The PDK used here is ASAP7 with modified .lib files: the timing, capacitance and power values were changed, while the .lef, .gds and wire RC files are unchanged. All results below are for the modified .lib, and differ from what the original PDK gives.

<file path="config.mk">
export PLATFORM = asap7
export DESIGN_NAME = fetch_queue
export DESIGN_NICKNAME = d
export VERILOG_FILES = /design/src/rtl/fetch_queue.sv
export SDC_FILE = /design/constraint.sdc
export NUM_CORES = 1
export LEC_CHECK = 0
export BC_NLDM_LIB_FILES = /design/modified/asap7sc7p5t_AO_RVT_FF_nldm_211120.lib /design/modified/asap7sc7p5t_INVBUF_RVT_FF_nldm_220122.lib /design/modified/asap7sc7p5t_OA_RVT_FF_nldm_211120.lib /design/modified/asap7sc7p5t_SIMPLE_RVT_FF_nldm_211120.lib /design/modified/asap7sc7p5t_SEQ_RVT_FF_nldm_220123.lib
export BUFFER_PORTS_ARGS = -buffer_cell BUFx2_ASAP7_75t_R
export CAP_MARGIN = 20
export CORE_ASPECT_RATIO = 1.2
export CORE_MARGIN = 3
export CORE_UTILIZATION = 25
export CORNER = BC
export CTS_CLUSTER_DIAMETER = 50
export DETAILED_ROUTE_END_ITERATION = 10
export PLACE_DENSITY = 0.46
export SLEW_MARGIN = 20
export SYNTH_ARGS = -nofsm -noshare
export SYNTH_HDL_FRONTEND = slang
export SYNTH_SLANG_ARGS = --single-unit
</file>
<file path="constraint.sdc">
# times in ps, capacitances in fF
create_clock -name clk -period 700 [get_ports clk]
set_clock_uncertainty 20 [all_clocks]
set_input_delay 70 -clock clk [delete_from_list [all_inputs] [get_ports clk]]
set_output_delay 70 -clock clk [all_outputs]
set_load 10 [all_outputs]
</file>
<file path="src/rtl/fetch_queue.sv">
// rtl/fetch_queue.sv - sequential instruction fetcher with a DEPTH-entry queue toward decode
//
// Purpose: keeps a running fetch PC, issues one instruction bus request at a
// time, and buffers returned words in a circular FIFO that decode drains with
// a valid/ready handshake. A redirect flushes the FIFO and restarts fetch. A
// response that is still in flight when the redirect arrives is squashed.
//
// Ports:
//   clk            clock, all state updates on posedge
//   rst            asynchronous active-high reset
//   ireq_valid     bus request valid (held until iresp_data_ok)
//   ireq_addr      bus request address (held until iresp_data_ok)
//   iresp_addr_ok  bus address accept (not used by this fetcher)
//   iresp_data_ok  bus response valid, completes the outstanding request
//   iresp_data     bus response instruction word
//   redirect_valid flush the queue and restart fetch at redirect_pc
//   redirect_pc    new fetch target (4-byte aligned)
//   out_valid      head entry valid
//   out_ready      decode accepts the head this cycle
//   out_pc         PC of the head instruction
//   out_inst       head instruction word
//   count          current FIFO occupancy
module fetch_queue #(
  parameter int                DEPTH      = 4,
  parameter int                ADDR_W     = 32,
  parameter logic [ADDR_W-1:0] RESET_PC   = 32'h8000_0000,
  parameter int                INST_BYTES = 4
) (
  input  logic                   clk,
  input  logic                   rst,
  output logic                   ireq_valid,
  output logic [ADDR_W-1:0]      ireq_addr,
  input  logic                   iresp_addr_ok,
  input  logic                   iresp_data_ok,
  input  logic [31:0]            iresp_data,
  input  logic                   redirect_valid,
  input  logic [ADDR_W-1:0]      redirect_pc,
  output logic                   out_valid,
  input  logic                   out_ready,
  output logic [ADDR_W-1:0]      out_pc,
  output logic [31:0]            out_inst,
  output logic [$clog2(DEPTH):0] count
);

  localparam int PW = $clog2(DEPTH);
  localparam int CW = PW + 1;

  typedef enum logic {S_IDLE, S_REQ} state_t;

  state_t            state;
  logic              squash;
  logic [ADDR_W-1:0] fetch_pc;
  logic [ADDR_W-1:0] req_pc;
  logic [PW-1:0]     head;
  logic [PW-1:0]     tail;

  logic [ADDR_W-1:0] pc_mem   [DEPTH];
  logic [31:0]       inst_mem [DEPTH];

  logic              push;
  logic              pop;
  logic [CW-1:0]     count_after;
  logic              room;

  // Address acceptance carries no information for a single-outstanding fetcher.
  logic unused_addr_ok;
  assign unused_addr_ok = iresp_addr_ok;

  assign ireq_addr = req_pc;
  assign out_valid = (count != '0);
  assign out_pc    = pc_mem[head];
  assign out_inst  = inst_mem[head];

  // A redirect in the same cycle wins over both FIFO ports.
  assign pop  = out_valid && out_ready && !redirect_valid;
  assign push = (state == S_REQ) && iresp_data_ok && !squash && !redirect_valid;

  // Occupancy after this cycle's push/pop; a new request is only started
  // when that leaves a free slot, so its response can always be pushed.
  always_comb begin
    count_after = count;
    if (push && !pop) begin
      count_after = count + 1'b1;
    end else if (pop && !push) begin
      count_after = count - 1'b1;
    end
  end

  assign room = (count_after < CW'(DEPTH));

  always_ff @(posedge clk or posedge rst) begin
    if (rst) begin
      state      <= S_IDLE;
      ireq_valid <= 1'b0;
      squash     <= 1'b0;
      fetch_pc   <= RESET_PC;
      req_pc     <= RESET_PC;
      head       <= '0;
      tail       <= '0;
      count      <= '0;
    end else if (redirect_valid) begin
      head     <= '0;
      tail     <= '0;
      count    <= '0;
      fetch_pc <= redirect_pc;
      if (state == S_REQ && !iresp_data_ok) begin
        // A bus request is never withdrawn: keep valid/addr and drop its data later.
        squash <= 1'b1;
      end else begin
        state      <= S_IDLE;
        ireq_valid <= 1'b0;
        squash     <= 1'b0;
      end
    end else begin
      if (push) begin
        tail <= tail + 1'b1;
      end
      if (pop) begin
        head <= head + 1'b1;
      end
      count <= count_after;

      if (state == S_IDLE) begin
        if (room) begin
          state      <= S_REQ;
          ireq_valid <= 1'b1;
          req_pc     <= fetch_pc;
        end
      end else if (iresp_data_ok) begin
        if (squash) begin
          squash     <= 1'b0;
          state      <= S_IDLE;
          ireq_valid <= 1'b0;
        end else begin
          fetch_pc <= req_pc + ADDR_W'(INST_BYTES);
          if (room) begin
            // Back-to-back: next sequential request starts right away.
            req_pc <= req_pc + ADDR_W'(INST_BYTES);
          end else begin
            state      <= S_IDLE;
            ireq_valid <= 1'b0;
          end
        end
      end
    end
  end

  // Entry storage needs no reset: it is only read while count is non-zero.
  always_ff @(posedge clk) begin
    if (push) begin
      pc_mem[tail]   <= req_pc;
      inst_mem[tail] <= iresp_data;
    end
  end

  always_ff @(posedge clk) begin
    if (!rst && push) begin
      assert (count < CW'(DEPTH));
    end
  end

endmodule

</file>
<file path="asap7_excerpts/config.mk">
# Some lines of asap7/config.mk
# The design's config.mk overrides what is set with ?=.
export DONT_USE_CELLS          = *x1p*_ASAP7* *xp*_ASAP7*
export DONT_USE_CELLS          += SDF* ICG*
export PLACE_DENSITY ?= 0.60
export MIN_ROUTING_LAYER       ?= M2
export MIN_CLK_ROUTING_LAYER   ?= M4
export MAX_ROUTING_LAYER       ?= M7
</file>
<file path="asap7_excerpts/tech.lef">
# Some lines of asap7/lef/asap7_tech_1x_201209.lef
LAYER M2
  TYPE ROUTING ;
  DIRECTION HORIZONTAL ;
  WIDTH 0.018 ;
  PITCH 0.045 0.036 ;
END M2
LAYER M3
  TYPE ROUTING ;
  DIRECTION VERTICAL ;
  PITCH 0.036 ;
  WIDTH 0.018 ;
END M3
LAYER M4
  TYPE ROUTING ;
  DIRECTION HORIZONTAL ;
  PITCH 0.048 ;
  WIDTH 0.024 ;
END M4
LAYER M5
  TYPE ROUTING ;
  DIRECTION VERTICAL ;
  PITCH 0.048 ;
  WIDTH 0.024 ;
END M5
LAYER M6
  TYPE ROUTING ;
  DIRECTION HORIZONTAL ;
  PITCH 0.064 ;
  WIDTH 0.032 ;
END M6
LAYER M7
  TYPE ROUTING ;
  DIRECTION VERTICAL ;
  PITCH 0.064 ;
  WIDTH 0.032 ;
  TYPE ROUTING ;
  DIRECTION VERTICAL ;
END M7
# Some lines of asap7/lef/asap7sc7p5t_28_R_1x_220121a.lef
SITE asap7sc7p5t
  CLASS CORE ;
  SIZE 0.054 BY 0.270 ;
END asap7sc7p5t
</file>
<file path="asap7_excerpts/setRC.tcl">
# Some lines of asap7/setRC.tcl
# Resistance in kohm and capacitance in fF, per um of wire. Final timing uses extracted values instead.
set_layer_rc -layer M2 -resistance 4.62311E-02 -capacitance 1.84542E-01
set_layer_rc -layer M3 -resistance 3.63251E-02 -capacitance 1.53955E-01
set_layer_rc -layer M4 -resistance 2.03083E-02 -capacitance 1.89434E-01
set_layer_rc -layer M5 -resistance 1.93005E-02 -capacitance 1.71593E-01
set_layer_rc -layer M6 -resistance 1.18619E-02 -capacitance 1.76146E-01
set_layer_rc -layer M7 -resistance 1.25311E-02 -capacitance 1.47030E-01
set_wire_rc -signal -resistance 3.23151E-02 -capacitance 1.73323E-01
set_wire_rc -clock -resistance 5.13971E-02 -capacitance 1.44549E-01
</file>
<file path="asap7_excerpts/modified/cells.lib">
/* Modified .lib (not the original ASAP7 values) */
/* An excerpt, not the whole library; the values are the modified ones that the flow read. It holds,
   for a selection of cell families, the type with the most instances after synthesis of run 1. Some
   cells of the worst setup path after layout of run 1 are included. Some of that path's arcs have
   their delay table, with only the index points near the path's slews and loads. Of an arc's
   conditions, only those that set its delay on the path are kept. Further tables are examples, with
   their first few index points only. Units and nominal conditions, the same in each file, are given
   once. Everything else is left out. */
/* /design/modified/asap7sc7p5t_AO_RVT_FF_nldm_211120.lib (modified) */
library (asap7sc7p5t_AO_RVT_FF_nldm_211120) {
  delay_model : table_lookup;
  capacitive_load_unit (1,ff);
  leakage_power_unit : "1pW";
  time_unit : "1ps";
  voltage_unit : "1V";
  nom_voltage : 0.77;
  lu_table_template (delay_template_7x7_x1) {
    variable_1 : input_net_transition;
    variable_2 : total_output_net_capacitance;
  }
  power_lut_template (power_template_7x7_x1) {
    variable_1 : input_transition_time;
    variable_2 : total_output_net_capacitance;
  }
  cell (AO21x1_ASAP7_75t_R) {
    area : 0.08748;
    leakage_power () {
      value : 71.3531;
    }
    pin (Y) {
      direction : output;
      function : "(A1 * A2) + (B)";
      timing () {
        related_pin : "B";
        timing_sense : positive_unate;
        timing_type : combinational;
        when : "(!A1 * A2)";
        cell_rise (delay_template_7x7_x1) {
          index_1 ("10, 20, 40");
          index_2 ("1.44, 2.88");
          values ( \
            "23.4165, 30.0192", \
            "27.0539, 33.7225", \
            "31.8436, 38.4974" \
          );
        }
      }
      internal_power () {
        related_pin : "B";
        when : "(!A1 * !A2)";
        rise_power (power_template_7x7_x1) {
          index_1 ("5, 10");
          index_2 ("0.72, 1.44");
          values ( \
            "0.159441, 0.166941", \
            "0.151785, 0.157957" \
          );
        }
      }
    }
    pin (A1) {
      direction : input;
      capacitance : 0.527007;
    }
    pin (A2) {
      direction : input;
      capacitance : 0.539047;
    }
    pin (B) {
      direction : input;
      capacitance : 0.539294;
    }
  }
}
/* /design/modified/asap7sc7p5t_INVBUF_RVT_FF_nldm_220122.lib (modified) */
library (asap7sc7p5t_INVBUF_RVT_FF_nldm_211120) {
  lu_table_template (delay_template_7x7_x1) {
    variable_1 : input_net_transition;
    variable_2 : total_output_net_capacitance;
  }
  cell (BUFx2_ASAP7_75t_R) {
    area : 0.0729;
    leakage_power () {
      value : 79.1505;
    }
    pin (Y) {
      direction : output;
      function : "A";
      timing () {
        related_pin : "A";
        timing_sense : positive_unate;
        timing_type : combinational;
        cell_rise (delay_template_7x7_x1) {
          index_1 ("20, 40, 80");
          index_2 ("5.76, 11.52, 23.04");
          values ( \
            "25.6078, 34.0635, 50.6985", \
            "29.7469, 38.2832, 54.9255", \
            "35.2116, 43.6847, 60.4283" \
          );
        }
      }
    }
    pin (A) {
      direction : input;
      capacitance : 0.513567;
    }
  }
  cell (BUFx6f_ASAP7_75t_R) {
    area : 0.1458;
    pin (Y) {
      direction : output;
      function : "A";
      timing () {
        related_pin : "A";
        timing_sense : positive_unate;
        timing_type : combinational;
        cell_fall (delay_template_7x7_x1) {
          index_1 ("40, 80, 160");
          index_2 ("23.04, 46.08, 92.16");
          values ( \
            "33.1142, 43.2521, 63.1207", \
            "40.4506, 50.6257, 70.5464", \
            "50.6341, 60.8812, 80.6752" \
          );
        }
      }
    }
    pin (A) {
      direction : input;
      capacitance : 1.18651;
    }
  }
  cell (INVx1_ASAP7_75t_R) {
    area : 0.04374;
    leakage_power () {
      value : 22.179;
    }
    pin (Y) {
      direction : output;
      function : "!A";
      timing () {
        related_pin : "A";
        timing_sense : negative_unate;
        timing_type : combinational;
        cell_rise (delay_template_7x7_x1) {
          index_1 ("5, 10, 20");
          index_2 ("0.72, 1.44, 2.88");
          values ( \
            "5.3025, 7.31871, 11.2668", \
            "6.81146, 9.03558, 12.9658", \
            "8.94693, 11.9012, 16.5565" \
          );
        }
      }
    }
    pin (A) {
      direction : input;
      capacitance : 0.854645;
    }
  }
}
/* /design/modified/asap7sc7p5t_OA_RVT_FF_nldm_211120.lib (modified) */
library (asap7sc7p5t_OA_RVT_FF_nldm_211120) {
  lu_table_template (delay_template_7x7_x1) {
    variable_1 : input_net_transition;
    variable_2 : total_output_net_capacitance;
  }
  cell (OA211x2_ASAP7_75t_R) {
    area : 0.11664;
    pin (Y) {
      direction : output;
      function : "(A1 * B * C) + (A2 * B * C)";
      timing () {
        related_pin : "B";
        timing_sense : positive_unate;
        timing_type : combinational;
        when : "(A1 * !A2 * C)";
        cell_rise (delay_template_7x7_x1) {
          index_1 ("40, 80");
          index_2 ("1.44, 2.88");
          values ( \
            "28.8637, 32.0223", \
            "33.9787, 37.2427" \
          );
        }
      }
    }
    pin (A1) {
      direction : input;
      capacitance : 0.557401;
    }
    pin (A2) {
      direction : input;
      capacitance : 0.587532;
    }
    pin (B) {
      direction : input;
      capacitance : 0.450128;
    }
    pin (C) {
      direction : input;
      capacitance : 0.460679;
    }
  }
  cell (OA21x2_ASAP7_75t_R) {
    area : 0.10206;
    leakage_power () {
      value : 61.5644;
    }
    pin (Y) {
      direction : output;
      function : "(A1 * B) + (A2 * B)";
    }
    pin (A1) {
      direction : input;
      capacitance : 0.636908;
    }
    pin (A2) {
      direction : input;
      capacitance : 0.667945;
    }
    pin (B) {
      direction : input;
      capacitance : 0.655411;
    }
  }
}
/* /design/modified/asap7sc7p5t_SIMPLE_RVT_FF_nldm_211120.lib (modified) */
library (asap7sc7p5t_SIMPLE_RVT_FF_nldm_250407) {
  lu_table_template (delay_template_7x7) {
    variable_1 : input_net_transition;
    variable_2 : total_output_net_capacitance;
  }
  power_lut_template (power_template_7x7) {
    variable_1 : input_transition_time;
    variable_2 : total_output_net_capacitance;
  }
  cell (AND2x2_ASAP7_75t_R) {
    area : 0.08748;
    cell_leakage_power : 79.5089;
    leakage_power () {
      value : 79.5089;
    }
    pin (Y) {
      direction : output;
      function : "(A * B)";
      timing () {
        related_pin : "A";
        timing_sense : positive_unate;
        timing_type : combinational;
        cell_rise (delay_template_7x7) {
          index_1 ("5, 10, 20");
          index_2 ("1.44, 2.88, 5.76");
          values ( \
            "21.6965, 25.4116, 31.8201", \
            "23.1447, 26.8562, 33.2563", \
            "25.7292, 29.4604, 35.8795" \
          );
        }
      }
    }
    pin (A) {
      direction : input;
      capacitance : 0.616424;
    }
    pin (B) {
      direction : input;
      capacitance : 0.628942;
    }
  }
  cell (NAND2x1_ASAP7_75t_R) {
    area : 0.08748;
    cell_leakage_power : 56.2276;
    leakage_power () {
      value : 56.2276;
    }
    pin (Y) {
      direction : output;
      function : "(!A) + (!B)";
      timing () {
        related_pin : "A";
        timing_sense : negative_unate;
        timing_type : combinational;
        cell_rise (delay_template_7x7) {
          index_1 ("80, 160, 320");
          index_2 ("0.72, 1.44");
          values ( \
            "35.7508, 42.1342", \
            "50.4421, 58.9139", \
            "74.4654, 85.3342" \
          );
        }
      }
      internal_power () {
        related_pin : "B";
        rise_power (power_template_7x7) {
          index_1 ("5, 10, 20");
          index_2 ("0.72, 1.44");
          values ( \
            "0.347049, 0.379437", \
            "0.316529, 0.344629", \
            "0.30574, 0.32255" \
          );
        }
      }
    }
    pin (A) {
      direction : input;
      capacitance : 0.906343;
    }
    pin (B) {
      direction : input;
      capacitance : 0.907662;
    }
  }
  cell (NOR2x1_ASAP7_75t_R) {
    area : 0.08748;
    cell_leakage_power : 23.3952;
    leakage_power () {
      value : 23.3952;
    }
    pin (Y) {
      direction : output;
      function : "(!A * !B)";
      timing () {
        related_pin : "A";
        timing_sense : negative_unate;
        timing_type : combinational;
        cell_rise (delay_template_7x7) {
          index_1 ("5, 10, 20");
          index_2 ("0.72, 1.44");
          values ( \
            "8.64918, 11.0573", \
            "10.2028, 12.6877", \
            "12.2043, 15.167" \
          );
        }
      }
    }
    pin (A) {
      direction : input;
      capacitance : 1.35091;
    }
    pin (B) {
      direction : input;
      capacitance : 1.3692;
    }
  }
  cell (OR3x1_ASAP7_75t_R) {
    area : 0.08748;
    cell_leakage_power : 46.5963;
    leakage_power () {
      value : 46.5963;
    }
    pin (Y) {
      direction : output;
      function : "(A) + (B) + (C)";
      timing () {
        related_pin : "A";
        timing_sense : positive_unate;
        timing_type : combinational;
        cell_rise (delay_template_7x7) {
          index_1 ("5, 10");
          index_2 ("0.72, 1.44, 2.88");
          values ( \
            "11.3835, 13.7554, 18.201", \
            "12.9871, 15.362, 19.8162" \
          );
        }
      }
    }
    pin (A) {
      direction : input;
      capacitance : 0.647158;
    }
    pin (B) {
      direction : input;
      capacitance : 0.607055;
    }
    pin (C) {
      direction : input;
      capacitance : 0.639805;
    }
  }
  cell (TIEHIx1_ASAP7_75t_R) {
    area : 0.04374;
    cell_leakage_power : 0.622689;
    leakage_power () {
      value : 0.622689;
    }
    pin (H) {
      direction : output;
      function : "1";
    }
  }
  cell (XNOR2x2_ASAP7_75t_R) {
    area : 0.16038;
    cell_leakage_power : 123.492;
    leakage_power () {
      value : 123.492;
    }
    pin (Y) {
      direction : output;
      function : "(A * B) + (!A * !B)";
      timing () {
        related_pin : "A";
        timing_sense : non_unate;
        timing_type : combinational;
        cell_rise (delay_template_7x7) {
          index_1 ("5, 10, 20");
          index_2 ("1.44, 2.88");
          values ( \
            "26.9559, 29.9035", \
            "28.4579, 31.4125", \
            "31.0868, 34.0376" \
          );
        }
      }
    }
    pin (A) {
      direction : input;
      capacitance : 0.898259;
    }
    pin (B) {
      direction : input;
      capacitance : 0.841902;
    }
  }
}
/* /design/modified/asap7sc7p5t_SEQ_RVT_FF_nldm_220123.lib (modified) */
library (asap7sc7p5t_SEQ_RVT_FF_nldm_220123) {
  lu_table_template (delay_template_7x7) {
    variable_1 : input_net_transition;
    variable_2 : total_output_net_capacitance;
  }
  power_lut_template (passive_power_template_7x1) {
    variable_1 : input_transition_time;
  }
  cell (DFFASRHQNx1_ASAP7_75t_R) {
    area : 0.37908;
    pin (QN) {
      direction : output;
      function : "IQN";
      timing () {
        related_pin : "CLK";
        timing_sense : non_unate;
        timing_type : rising_edge;
        cell_fall (delay_template_7x7) {
          index_1 ("10, 20");
          index_2 ("2.88, 5.76, 11.52");
          values ( \
            "62.7829, 75.3024, 95.4981", \
            "66.4288, 78.949, 99.1413" \
          );
        }
      }
    }
    pin (CLK) {
      direction : input;
      capacitance : 0.4629;
    }
    pin (D) {
      direction : input;
      capacitance : 0.573555;
    }
    pin (RESETN) {
      direction : input;
      capacitance : 0.738676;
    }
    pin (SETN) {
      direction : input;
      capacitance : 1.0713;
    }
    ff (IQN,IQNN) {
      clear : "!SETN";
      clocked_on : "CLK";
      next_state : "!D";
      preset : "!RESETN";
    }
  }
  cell (DFFHQNx1_ASAP7_75t_R) {
    area : 0.2916;
    leakage_power () {
      value : 102.475;
    }
    pin (QN) {
      direction : output;
      function : "IQN";
    }
    pin (CLK) {
      direction : input;
      capacitance : 0.480249;
      internal_power () {
        when : "(!D * !QN)";
        fall_power (passive_power_template_7x1) {
          index_1 ("5, 10");
          values ( \
            "1.00002, 0.991943" \
          );
        }
      }
    }
    pin (D) {
      direction : input;
      capacitance : 0.571642;
    }
    ff (IQN,IQNN) {
      clocked_on : "CLK";
      next_state : "!D";
    }
  }
}
</file>
(results with the modified .lib)
== Word level (Yosys, flattened, before mapping) ==
Memory sizes are Yosys's and may differ from the RTL's.
Index checks and enable logic that the tools add are counted.
Cells by class
  bitwise gates (word level): 1
  $mul: 0
  eq/ne operators: 6
  reductions and logical operators: 25
  div/mod/pow operators: 0
  $add $sub $neg: 5
  shift operators: 0
  muxes and demuxes: 34
  order comparisons: 1
Operators with widths (count)
  32-bit two-way mux: 9
  32-bit by 3-bit adder with 32-bit output, second input constant: 1
  1-bit two-way mux: 18
  2-bit nonzero test: 6
  3-bit two-way mux: 3
  1-bit logical AND: 8
  2-bit two-way mux: 4
  2-bit != test, second input constant: 4
  3-bit nonzero test: 2
  1-bit logical NOT: 5
  5-bit AND reduction: 1
  2-bit by 1-bit adder with 2-bit output, second input constant: 2
  4-bit != test, second input constant: 1
  4-bit AND reduction: 1
  3-bit by 1-bit adder with 3-bit output, second input constant: 1
  3-bit less-than comparator, second input constant: 1
  3-bit != test, second input constant: 1
  3-bit AND reduction: 1
  3-bit by 1-bit subtractor with 3-bit output, second input constant: 1
  2-bit AND reduction: 1
  1-bit NOT: 1
Storage, ports and cells
  memories: 2
  ROM bits: 0
  flip-flop bits (word level): 74
  output and inout bits: 101
  latch bits: 0
  memory bits (writable): 256
  input port bits: 70
Memory list
  inst_mem: depth 4, width 32, read ports 1, clocked after memory_dff 0, write ports 1, line 58  | logic [31:0] inst_mem [DEPTH];
  pc_mem: depth 4, width 32, read ports 1, clocked after memory_dff 0, write ports 1, line 57  | logic [ADDR_W-1:0] pc_mem [DEPTH];

== Depth between registers and ports, before layout ==
Gate-level depths: netlist of run 1.
  depth after elaboration: 13
  depth in mapped cells: 8

== Worst setup path after synthesis of run 1 ==
OpenSTA, ideal clock, no wires.
  path kind: register to register
  start point: register squash
  end point: register req_pc[22] (netlist: ireq_addr[22])
  cell stages (with the launch flop): 9
  arrival: 297.2 ps
  clock period less this slack: 336.3 ps
  setup slack: 363.7 ps
  path through: DFFASRHQNx1 > NAND2x1 > OR2x2 > AND5x1 > OAI21x1 > BUFx2 > BUFx3 > NAND2x1 > OA21x2
Between the ends
  word-level cells in the longest chain between the ends: 10
  elaborated cells between the ends (all ways): 13
RTL lines
  start, declared: line 51  | logic squash;
  start signal, assigned: line 95  | squash <= 1'b0;
  start signal, assigned: line 108  | squash <= 1'b1;
  start signal, assigned: line 112  | squash <= 1'b0;
  1-bit logical NOT: line 76  | assign push = (state == S_REQ) && iresp_data_ok && !squash && !redirect_valid;
  1-bit logical AND (2 in a row): line 76
  1-bit logical NOT: line 84  | end else if (pop && !push) begin
  1-bit logical AND: line 84
  3-bit two-way mux: line 84
  3-bit two-way mux: line 82  | if (push && !pop) begin
  3-bit less-than comparator: line 89  | assign room = (count_after < CW'(DEPTH));
  2-bit nonzero test (no source line)
  5-bit AND reduction (no source line) (*)
  end signal, assigned: line 127  | req_pc <= fetch_pc;
  end signal, assigned: line 138  | req_pc <= req_pc + ADDR_W'(INST_BYTES);
  end, declared: line 53  | logic [ADDR_W-1:0] req_pc;
Mark *: on every way between the ends. The rest lies on a longest branch, timed or not.
A chain may end at the register's enable or synchronous reset.

== Worst setup path after layout of run 1 ==
  start point: register head[1]
  end point: output out_inst[6]
Between the ends
  word-level cells in the longest chain between the ends: 1
RTL lines
  start, declared: line 54  | logic [PW-1:0] head;
  start signal, assigned: line 119  | head <= head + 1'b1;
  memory 4 x 32 bit
  end, declared: line 41  | output logic [31:0] out_inst,
Every way passes these cells.

== The excerpt's cells in the synthesized netlist of run 1 ==
Instances and area
  AO21x1: count 276, total area 24.144 um^2
  DFFHQNx1: count 256, total area 74.650 um^2
  NAND2x1: count 208, total area 18.196 um^2
  INVx1: count 193, total area 8.442 um^2
  NOR2x1: count 155, total area 13.559 um^2
  OA21x2: count 152, total area 15.513 um^2
  BUFx2: count 127, total area 9.258 um^2
  DFFASRHQNx1: count 74, total area 28.052 um^2
  OA211x2: count 69, total area 8.048 um^2
  AND2x2: count 47, total area 4.112 um^2
  OR3x1: count 32, total area 2.799 um^2
  XNOR2x2: count 24, total area 3.849 um^2
  BUFx6f: count 1, total area 0.146 um^2
  TIEHIx1: count 1, total area 0.044 um^2
  other types (21): count 169, total area 19.858 um^2
  total: count 1784, total area 230.670 um^2

== Worst setup path after layout of run 1, arc by arc ==
Loads are pin plus wire capacitance. Wire resistance can move a delay away from a plain table lookup.
Start of the path
  path kind: register to output
  clock arrival at the launching flip-flop: 75.4 ps
Arc by arc
  DFFASRHQNx1: arc CLK -> QN, transitions rise -> fall, wire delay to the input 0.0 ps, input transition 13.3 ps, fanout 8, output load 11.13 fF, arc delay 94.5 ps
  BUFx6f: arc A -> Y, transitions fall -> fall, wire delay to the input 1.6 ps, input transition 89.6 ps, fanout 79, output load 78.82 fF, arc delay 41.3 ps
  NAND2x1: arc A -> Y, transitions fall -> rise, wire delay to the input 54.6 ps, input transition 180.1 ps, fanout 1, output load 0.55 fF, arc delay 51.4 ps
  OA211x2: arc B -> Y, transitions rise -> rise, wire delay to the input 0.0 ps, input transition 50.8 ps, fanout 1, output load 0.57 fF, arc delay 28.3 ps
  AO21x1: arc B -> Y, transitions rise -> rise, wire delay to the input 0.0 ps, input transition 12.9 ps, fanout 1, output load 1.53 fF, arc delay 24.8 ps
  BUFx2: arc A -> Y, transitions rise -> rise, wire delay to the input 0.3 ps, input transition 24.9 ps, fanout 1, output load 10.36 fF, arc delay 32.5 ps
At the end point
  arrival: 406.4 ps
  required time: 610.0 ps
  setup slack: 203.6 ps

(results with the modified .lib)
==> qor.yml, run 1 <==
status: "complete, no violations"
synthesis.area_um2: 231
cts-htree-levels: 1
cts_root_buf: "BUFx8"
cts_setup_buffers: 0
combPwrFrac: 0.429
internal_power_w: 0.00245
synth_top_area_share: 0.324
worst_pin_slew_ps: 234
slew_violations: 0
grt_pass1_wl_um: 8870
synth_ff_type: "DFFHQNx1"
drtPass1Iterations: 4
power.share.switching: 0.360
syn_area_per_cell_um2: 0.129
synth.area.top_cells: "DFFHQNx1 32%, DFFASRHQNx1 12%, AO21x1 10%"
clock_sinks: 330
clockBufferDepth: 3
cap_violations: 0
grt_max_degree: 80
p_leak_nw: 112
setup.worst_path.start_class: "flop"
cts_tree: "built"
synth_common_cells: "276 x AO21x1, 256 x DFFHQNx1, 208 x NAND2x1"
grt-ovfl-total: 0
drtAntennaViolNets: 0
synth_area_leader_cell: "DFFHQNx1"
fp.dieArea_um2: 1320
synth.most_common_cell: "AO21x1"
yosys_warnings: 1
maxSlewHeadroom: 0.270
setup_violations: 0
p_sw_w: 0.00138
pin_count: 171
initial_core_util: 0.253
ys_async_sr_fraction: 0.224
rsz0062_at_grt: "no"
clk_latency_ps: 78
via_per_inst: 6.97
hp-class: "primary input to asynchronous set/reset pin"
rows: 122
clk_pin_slew_ps: 13
wl_per_cell_um: 2.61
clkPwrFrac: 0.158
io_buffers: 169
route.detailed.drc: 0
cp.required_ps: 610
die_h_um: 39.3
grt_use_total: 0.0529
critical_path_class: "flop to output port"
reg2regPathDepth: 7
syn_to_final_growth_pct: 13.1
dp_slack_ps: 201
ir_drop_uv: 4020
synth_cell_type_count: 35
final_nets: 2070
arrival_ps: 406
synthCells: 1784
core_area_um2: 913
post-route-period-util: 0.709
vias: 16200
numCtsBuffers: 21
crit_path_end_kind: "output port"
p_seq_frac: 0.413
gp_congestion: 0.543
layout_setup_ws_ps: 204
seq_area_um2: 103
tns_ps: 0
drive_above_1_share: 0.307
min_period_ps: 496
report.final.hold_viol_count: 0
dp_hpwl_um: 3990
drtIter0Drc: 249
fmax_mhz: 2010
powerDensity_nw_per_um2: 14700
routed_wl_um: 6070
yosysSeqAreaShare: 0.445
antenna_cells: 0
grt_pass1_vias: 14800
cp_max_fo: 79
multi_input_area_um2: 109
synth-seq-cells: 330
fillers: 4101
die_w_um: 33.7
## logic make-up after synthesis
group | count (synthesis) | share of synthesized area
buffers and inverters | 331 | 0.0812
and+or+nand+nor | 517 | 0.198
DFF | 330 | 0.445
xor gates and xnor gates | 27 | 0.0189
AOI/OAI and AO/OA | 578 | 0.256
other | 1 | 0.000190
## metal layers
metal | global-route usage | wire length [µm]
M2 | 0.125 | 2580
M7 | 0 | 0
M6 | 0 | 0
M5 | 0.00936 | 150
M4 | 0.0225 | 650
M3 | 0.101 | 2690
## registers in the layout, indices dropped and copies added (netlist names)
name	flops
squash	1
ireq_valid	1
inst_mem	128
state	1
pc_mem	128
head	2
count	3
tail	2
ireq_addr	32
fetch_pc	32
## area by class of cell
cell class,instances,area share
tie cells,74,0.0124
inverters,193,0.0325
multi-input cells,1122,0.419
clock inverters,10,0.00274
well taps,306,0.0342
repair buffers,258,0.0766
flip-flops and latches,330,0.394
clock buffers,28,0.0293
## power groups by stage
| stage | clock, W | combinational (W) | sequential (W) |
|---|---|---|---|
| finish | 0.000604 | 0.00164 | 0.00158 |
| global route | 0.000638 | 0.00172 | 0.00159 |
| CTS | 0.000618 | 0.00167 | 0.00158 |
| detailed placement | 0 | 0.00166 | 0.00161 |
| global placement | 0 | 0.00165 | 0.00161 |
| floorplan | 0 | 0.00136 | 0.00158 |
## worst max-delay path, cell delays in order, from the launching register on
cell and delay [ps]:
DFFASRHQNx1 95, BUFx6f 41, NAND2x1 51, OA211x2 28, AO21x1 25, BUFx2 32
## final timing paths
kind                                       from              end  slack (ps)
worst max register to register           squash  inst_mem[2][28]         262
worst max-delay path                    head[1]      out_inst[6]         204
worst min register to register     ireq_addr[1]     ireq_addr[1]          35
min in group clk                redirect_pc[12]     fetch_pc[12]           8
worst min-delay path                        rst         count[0]           2
max in group asynchronous                   rst     ireq_addr[6]         536
## timing repair
action | 4_1_cts | 5_1_grt
endpoints found under the hold margin | 156 | 0
gates resized for setup | 0 | 0
hold buffers | 64 | 0
## placed cells by master, fill, tap and decap left out, types with 12 or more instances in the layout
cell type,count
AO21x1,276
DFFHQNx1,256
BUFx2,233
NAND2x1,208
INVx1,191
NOR2x1,155
OA21x2,152
DFFASRHQNx1,74
TIEHIx1,74
OA211x2,69
AND2x2,47
AND3x1,44
OR3x1,28
XNOR2x2,24
BUFx16f,22
BUFx3,17
OAI21x1,14
AO221x1,14
OR4x1,12
AO222x2,12
## stage by stage
stage | hold WS, ps | instance area, µm² | util | total power (W) | std cells
after CTS | 0.178 | 260 | 0.285 | 0.00387 | 2319
after global routing | 1.22 | 261 | 0.286 | 0.00395 | 2321
after floorplan | 31.0 | 234 | - | 0.00295 | 1857
after detailed placement | 34.7 | 247 | 0.271 | 0.00327 | 2217
after global placement | 34.2 | 247 | 0.271 | 0.00326 | 2217
final | 2.23 | 261 | 0.286 | 0.00383 | 2321
Note: power is estimated with default switching activity, not from simulation.
==> run 2: changes to the inputs <==
==> constraint.sdc (replaced) <==
# times in ps, capacitances in fF
create_clock -name clk -period 480 [get_ports clk]
set_clock_uncertainty 20 [all_clocks]
set_input_delay 48 -clock clk [delete_from_list [all_inputs] [get_ports clk]]
set_output_delay 48 -clock clk [all_outputs]
set_load 10 [all_outputs]
(results with the modified .lib)
==> qor.yml, run 2 (synthesis results as in run 1) <==
slew_violations: 0
die_w_um: 33.7
grt_pass1_vias: 15300
grt-ovfl-total: 0
seq_area_um2: 103
final_util: 0.301
reg2regPathDepth: 8
setup_violations: 8
grt_pass1_wl_um: 9070
clock_sinks: 330
antenna_cells: 0
core_area_um2: 913
cts-htree-levels: 1
numCtsBuffers: 21
final_nets: 2236
rsz0062_at_grt: "yes"
cts_root_buf: "BUFx8"
clk_pin_slew_ps: 14
stdcell_area_um2: 275
cap_violations: 0
syn_to_final_growth_pct: 19.0
route.detailed.drc: 0
clockBufferDepth: 3
drtPass1Iterations: 4
drtIter0Drc: 317
powerDensity_nw_per_um2: 20700
ir_drop_uv: 4970
post-route-period-util: 1.01
timing.rr.end: "inst_mem[3][30]"
p_leak_nw: 122
largestRegisters: "inst_mem (128), pc_mem (128)"
die_h_um: 39.3
grt_max_degree: 102
report.final.hold_viol_count: 0
vias: 16900
drive_above_1_share: 0.363
clk_latency_ps: 76
min_period_ps: 484
r2r_start: "squash"
worst_pin_slew_ps: 237
min_path_cells: 4
gp_congestion: 0.536
initial_core_util: 0.253
status: "finished, violations left"
grt_use_total: 0.0539
cp_max_fo: 96
critical_path_class: "flop to output port"
routed_wl_um: 6160
maxSlewHeadroom: 0.259
violations: "negative setup slack"
multi_input_area_um2: 110
via_per_inst: 6.79
arrival_ps: 416
final_common_cell: "BUFx2"
fillers: 4201
fmax_mhz: 2070
crit_path_end_kind: "output port"
pin_count: 171
place_area_um2: 249
setup.worst_path.start_class: "flop"
min-delay-start: "redirect_pc[23]"
rows: 122
dp_hpwl_um: 3980
hp-class: "primary input to flop"
cts_tree: "built"
layout_setup_ws_ps: -4.25
cp.required_ps: 412
min_to: "fetch_pc[23]"
wl_per_cell_um: 2.48
r2r_slack_ps: 90
io_buffers: 169
drtAntennaViolNets: 0
final_cell_mix: "388 x BUFx2, 276 x AO21x1, 256 x DFFHQNx1, 201 x NAND2x1, 191 x INVx1"
fp.dieArea_um2: 1320
run 2: changes by cell type in the layout (fill, tap and decap cells not counted), sizes merged:
| cell | delta |
|---|---|
| CKINVDC | +1 |
| INV | -3 |
| BUF | +168 |
run 2: final cells by class:
class / instances / share of cell area
multi-input combinational: 1122 / 0.399
sequential: 330 / 0.374
timing repair buffer: 424 / 0.119
tap: 306 / 0.0325
inverter: 193 / 0.0309
clock buffer: 30 / 0.0295
tie: 74 / 0.0118
clock inverter: 8 / 0.00303
run 2: how the worst max path moves through the flow:
stage                     startpoint              end  slack, ps  cells after the start
after floorplan               squash    ireq_addr[22]        144                      8
after global placement        squash  inst_mem[3][25]        104                      7
after detailed placement      squash  inst_mem[3][29]        101                      7
after CTS                    head[1]     out_inst[18]         19                      6
after global routing         head[1]     out_inst[13]        -25                      6
final                        head[1]     out_inst[11]         -4                      7
run 2: through the flow:
step	hold slack [ps]	power [W]	TNS [ps]	setup WS (ps)	instances
floorplan	31.0	0.00430	0	144	1857
global placement	34.2	0.00476	0	104	2228
detailed placement	34.4	0.00477	0	101	2228
CTS	0.351	0.00573	0	19.2	2485
global route	2.11	0.00587	-299	-25.4	2487
finish	7.10	0.00568	-15.8	-4.25	2487
run 2: what timing repair did:
action,CTS,global route
setup buffers,0,1
hold buffers,219,0
endpoints found under the setup margin,0,19
endpoints found under the hold margin,206,0
gates resized for setup,0,7
run 2: report_power, final:
group	internal [W]	leakage, nW	switching, W
combinational	0.00106	83.9	0.00140
clock	0.000531	7.59	0.000385
sequential	0.00206	30.3	0.000250
run 2: critical path, cell delays in order (launching register included):
cell	delay, ps
DFFASRHQNx1	55
BUFx3	28
BUFx24	27
BUFx16f	21
NAND2x1	57
OA211x2	29
AO21x1	21
BUFx2	30
run 2: routing by layer:
| metal | wire, µm | track usage | vias up |
|---|---|---|---|
| M1 | - | - | 6588 |
| M2 | 2610 | 0.128 | 9417 |
| M3 | 2770 | 0.104 | 793 |
| M4 | 678 | 0.0228 | 90 |
| M5 | 98 | 0.00635 | 0 |
| M6 | 0 | 0 | 0 |
| M7 | 0 | 0 | - |
==> run 3: changes to the inputs <==
--- a/config.mk
+++ b/config.mk
@@ -12,6 +12,7 @@
 export CORE_MARGIN = 3
 export CORE_UTILIZATION = 25
 export CORNER = BC
+export CTS_BUF_LIST = BUFx8_ASAP7_75t_R BUFx16f_ASAP7_75t_R
 export CTS_CLUSTER_DIAMETER = 50
 export DETAILED_ROUTE_END_ITERATION = 10
 export PLACE_DENSITY = 0.46
(results with the modified .lib)
==> qor.yml, run 3 (synthesis results as in run 1) <==
antenna_cells: 0
p_leak_nw: 121
grt-ovfl-total: 0
grt_pass1_wl_um: 9070
clockBufferDepth: 3
critical_path_class: "flop to output port"
layout_setup_ws_ps: -24.1
slew_violations: 0
min_path_cells: 4
numCtsBuffers: 21
worst_pin_slew_ps: 275
place_inst: 2228
die_h_um: 39.3
clk_pin_slew_ps: 14
slowest_delay_ps: 60
grt_use_total: 0.0539
cp_max_fo: 96
fmax_mhz: 1980
violations: "negative setup slack"
route.detailed.drc: 0
grt_pass1_vias: 15300
gp_congestion: 0.536
rows: 122
setup.worst_path.start_class: "flop"
grt_max_degree: 102
path_depth: 7
drive_above_1_share: 0.361
report.final.hold_viol_count: 0
largestRegisters: "inst_mem (128), pc_mem (128)"
min_period_ps: 504
powerDensity_nw_per_um2: 20600
place_area_um2: 249
wl_per_cell_um: 2.48
io_buffers: 169
drtAntennaViolNets: 0
reg2regPathDepth: 8
via_per_inst: 6.81
drtPass1Iterations: 4
final_nets: 2236
fp.dieArea_um2: 1320
hp-class: "primary input to flop"
stdcell_count: 2487
cp.required_ps: 412
status: "finished, violations left"
die_w_um: 33.7
critical_path.cell_chain: "BUFx3 > BUFx24 > BUFx16f > NAND2x2 > OA211x2 > AO21x1 > BUFx2"
syn_to_final_growth_pct: 18.8
final_cell_mix: "388 x BUFx2, 276 x AO21x1, 256 x DFFHQNx1, 201 x NAND2x1, 195 x INVx1"
routed_wl_um: 6160
cp_num_buf_inv: 4
crit_slowest_cell: "NAND2x2"
rsz0062_at_grt: "yes"
cap_violations: 0
fillers: 4195
clock_sinks: 330
maxSlewHeadroom: 0.142
vias: 16900
core_area_um2: 913
drtIter0Drc: 318
holdWs_ps: 7.11
ir_drop_uv: 4970
crit_path_end_kind: "output port"
dp_hpwl_um: 3980
setup_violations: 14
final_common_cell: "BUFx2"
post-route-period-util: 1.05
clk_latency_ps: 77
cts_tree: "built"
cts_root_buf: "BUFx8"
arrival_ps: 436
cts-htree-levels: 1
cp_top_family: "buffers and inverters"
initial_core_util: 0.253
stdcell_area_um2: 274
pin_count: 171
## run 3: cell types whose count changed in the layout (fill, tap and decap cells not counted)
cell	before	now
INVx1	191	195
BUFx4f	3	0
BUFx12	1	0
BUFx5	1	0
BUFx6f	11	10
BUFx8	3	4
INVx2	7	8
## run 3: through the flow
step	total power, W	worst slack [ps]	util	TNS [ps]
floorplan	0.00430	144	-	0
global placement	0.00476	104	0.273	0
detailed placement	0.00477	101	0.273	0
CTS	0.00569	19.4	0.300	0
global route	0.00583	-29.4	0.300	-304
finish	0.00565	-24.1	0.300	-179
## run 3: routing by layer
| layer | track usage | vias to the layer above | routed length, µm |
|---|---|---|---|
| M1 | - | 6588 | - |
| M2 | 0.128 | 9466 | 2620 |
| M3 | 0.104 | 795 | 2770 |
| M4 | 0.0228 | 94 | 670 |
| M5 | 0.00650 | 0 | 100 |
| M6 | 0 | 0 | 0 |
| M7 | 0 | - | 0 |
## run 3: what timing repair did
| action | in CTS | in global routing |
|---|---|---|
| hold endpoints to repair | 206 | 0 |
| endpoints found under the setup margin | 0 | 19 |
| hold buffers | 219 | 0 |
| setup buffers | 0 | 1 |
| resized for setup | 0 | 7 |
## run 3: tightest hold or removal path, delay by kind of cell
kind | cells | cell delay [ps]
buffers and inverters | 3 | 39
AOI/OAI and AO/OA | 1 | 31
## run 3: final cells by class
class	count	area, µm²	area share
Multi-Input combinational cell	1122	110	0.400
Sequential cell	330	103	0.375
Timing Repair Buffer	424	32.6	0.119
Tap cell	306	8.92	0.0326
Inverter	193	8.47	0.0309
Clock buffer	25	7.44	0.0271
Tie cell	74	3.24	0.0118
Clock inverter	13	1.06	0.00388
## run 3: path summary, 6_finish.rpt
path | endpoint | slack (ps) | startpoint
worst max-delay path | out_inst[13] | -24 | head[1]
worst min-delay path | fetch_pc[23] | 7 | redirect_pc[23]
worst max register to register | inst_mem[3][30] | 89 | squash
worst min register to register | ireq_addr[12] | 35 | ireq_addr[12]
max in group asynchronous | fetch_pc[21] | 331 | rst
min in group asynchronous | count[2] | 15 | rst
## run 3: where the power goes
| part | internal, W | switching [W] |
|---|---|---|
| logic | 0.00106 | 0.00140 |
| registers | 0.00206 | 0.000250 |
| clock network | 0.000497 | 0.000385 |
| total | 0.00362 | 0.00203 |
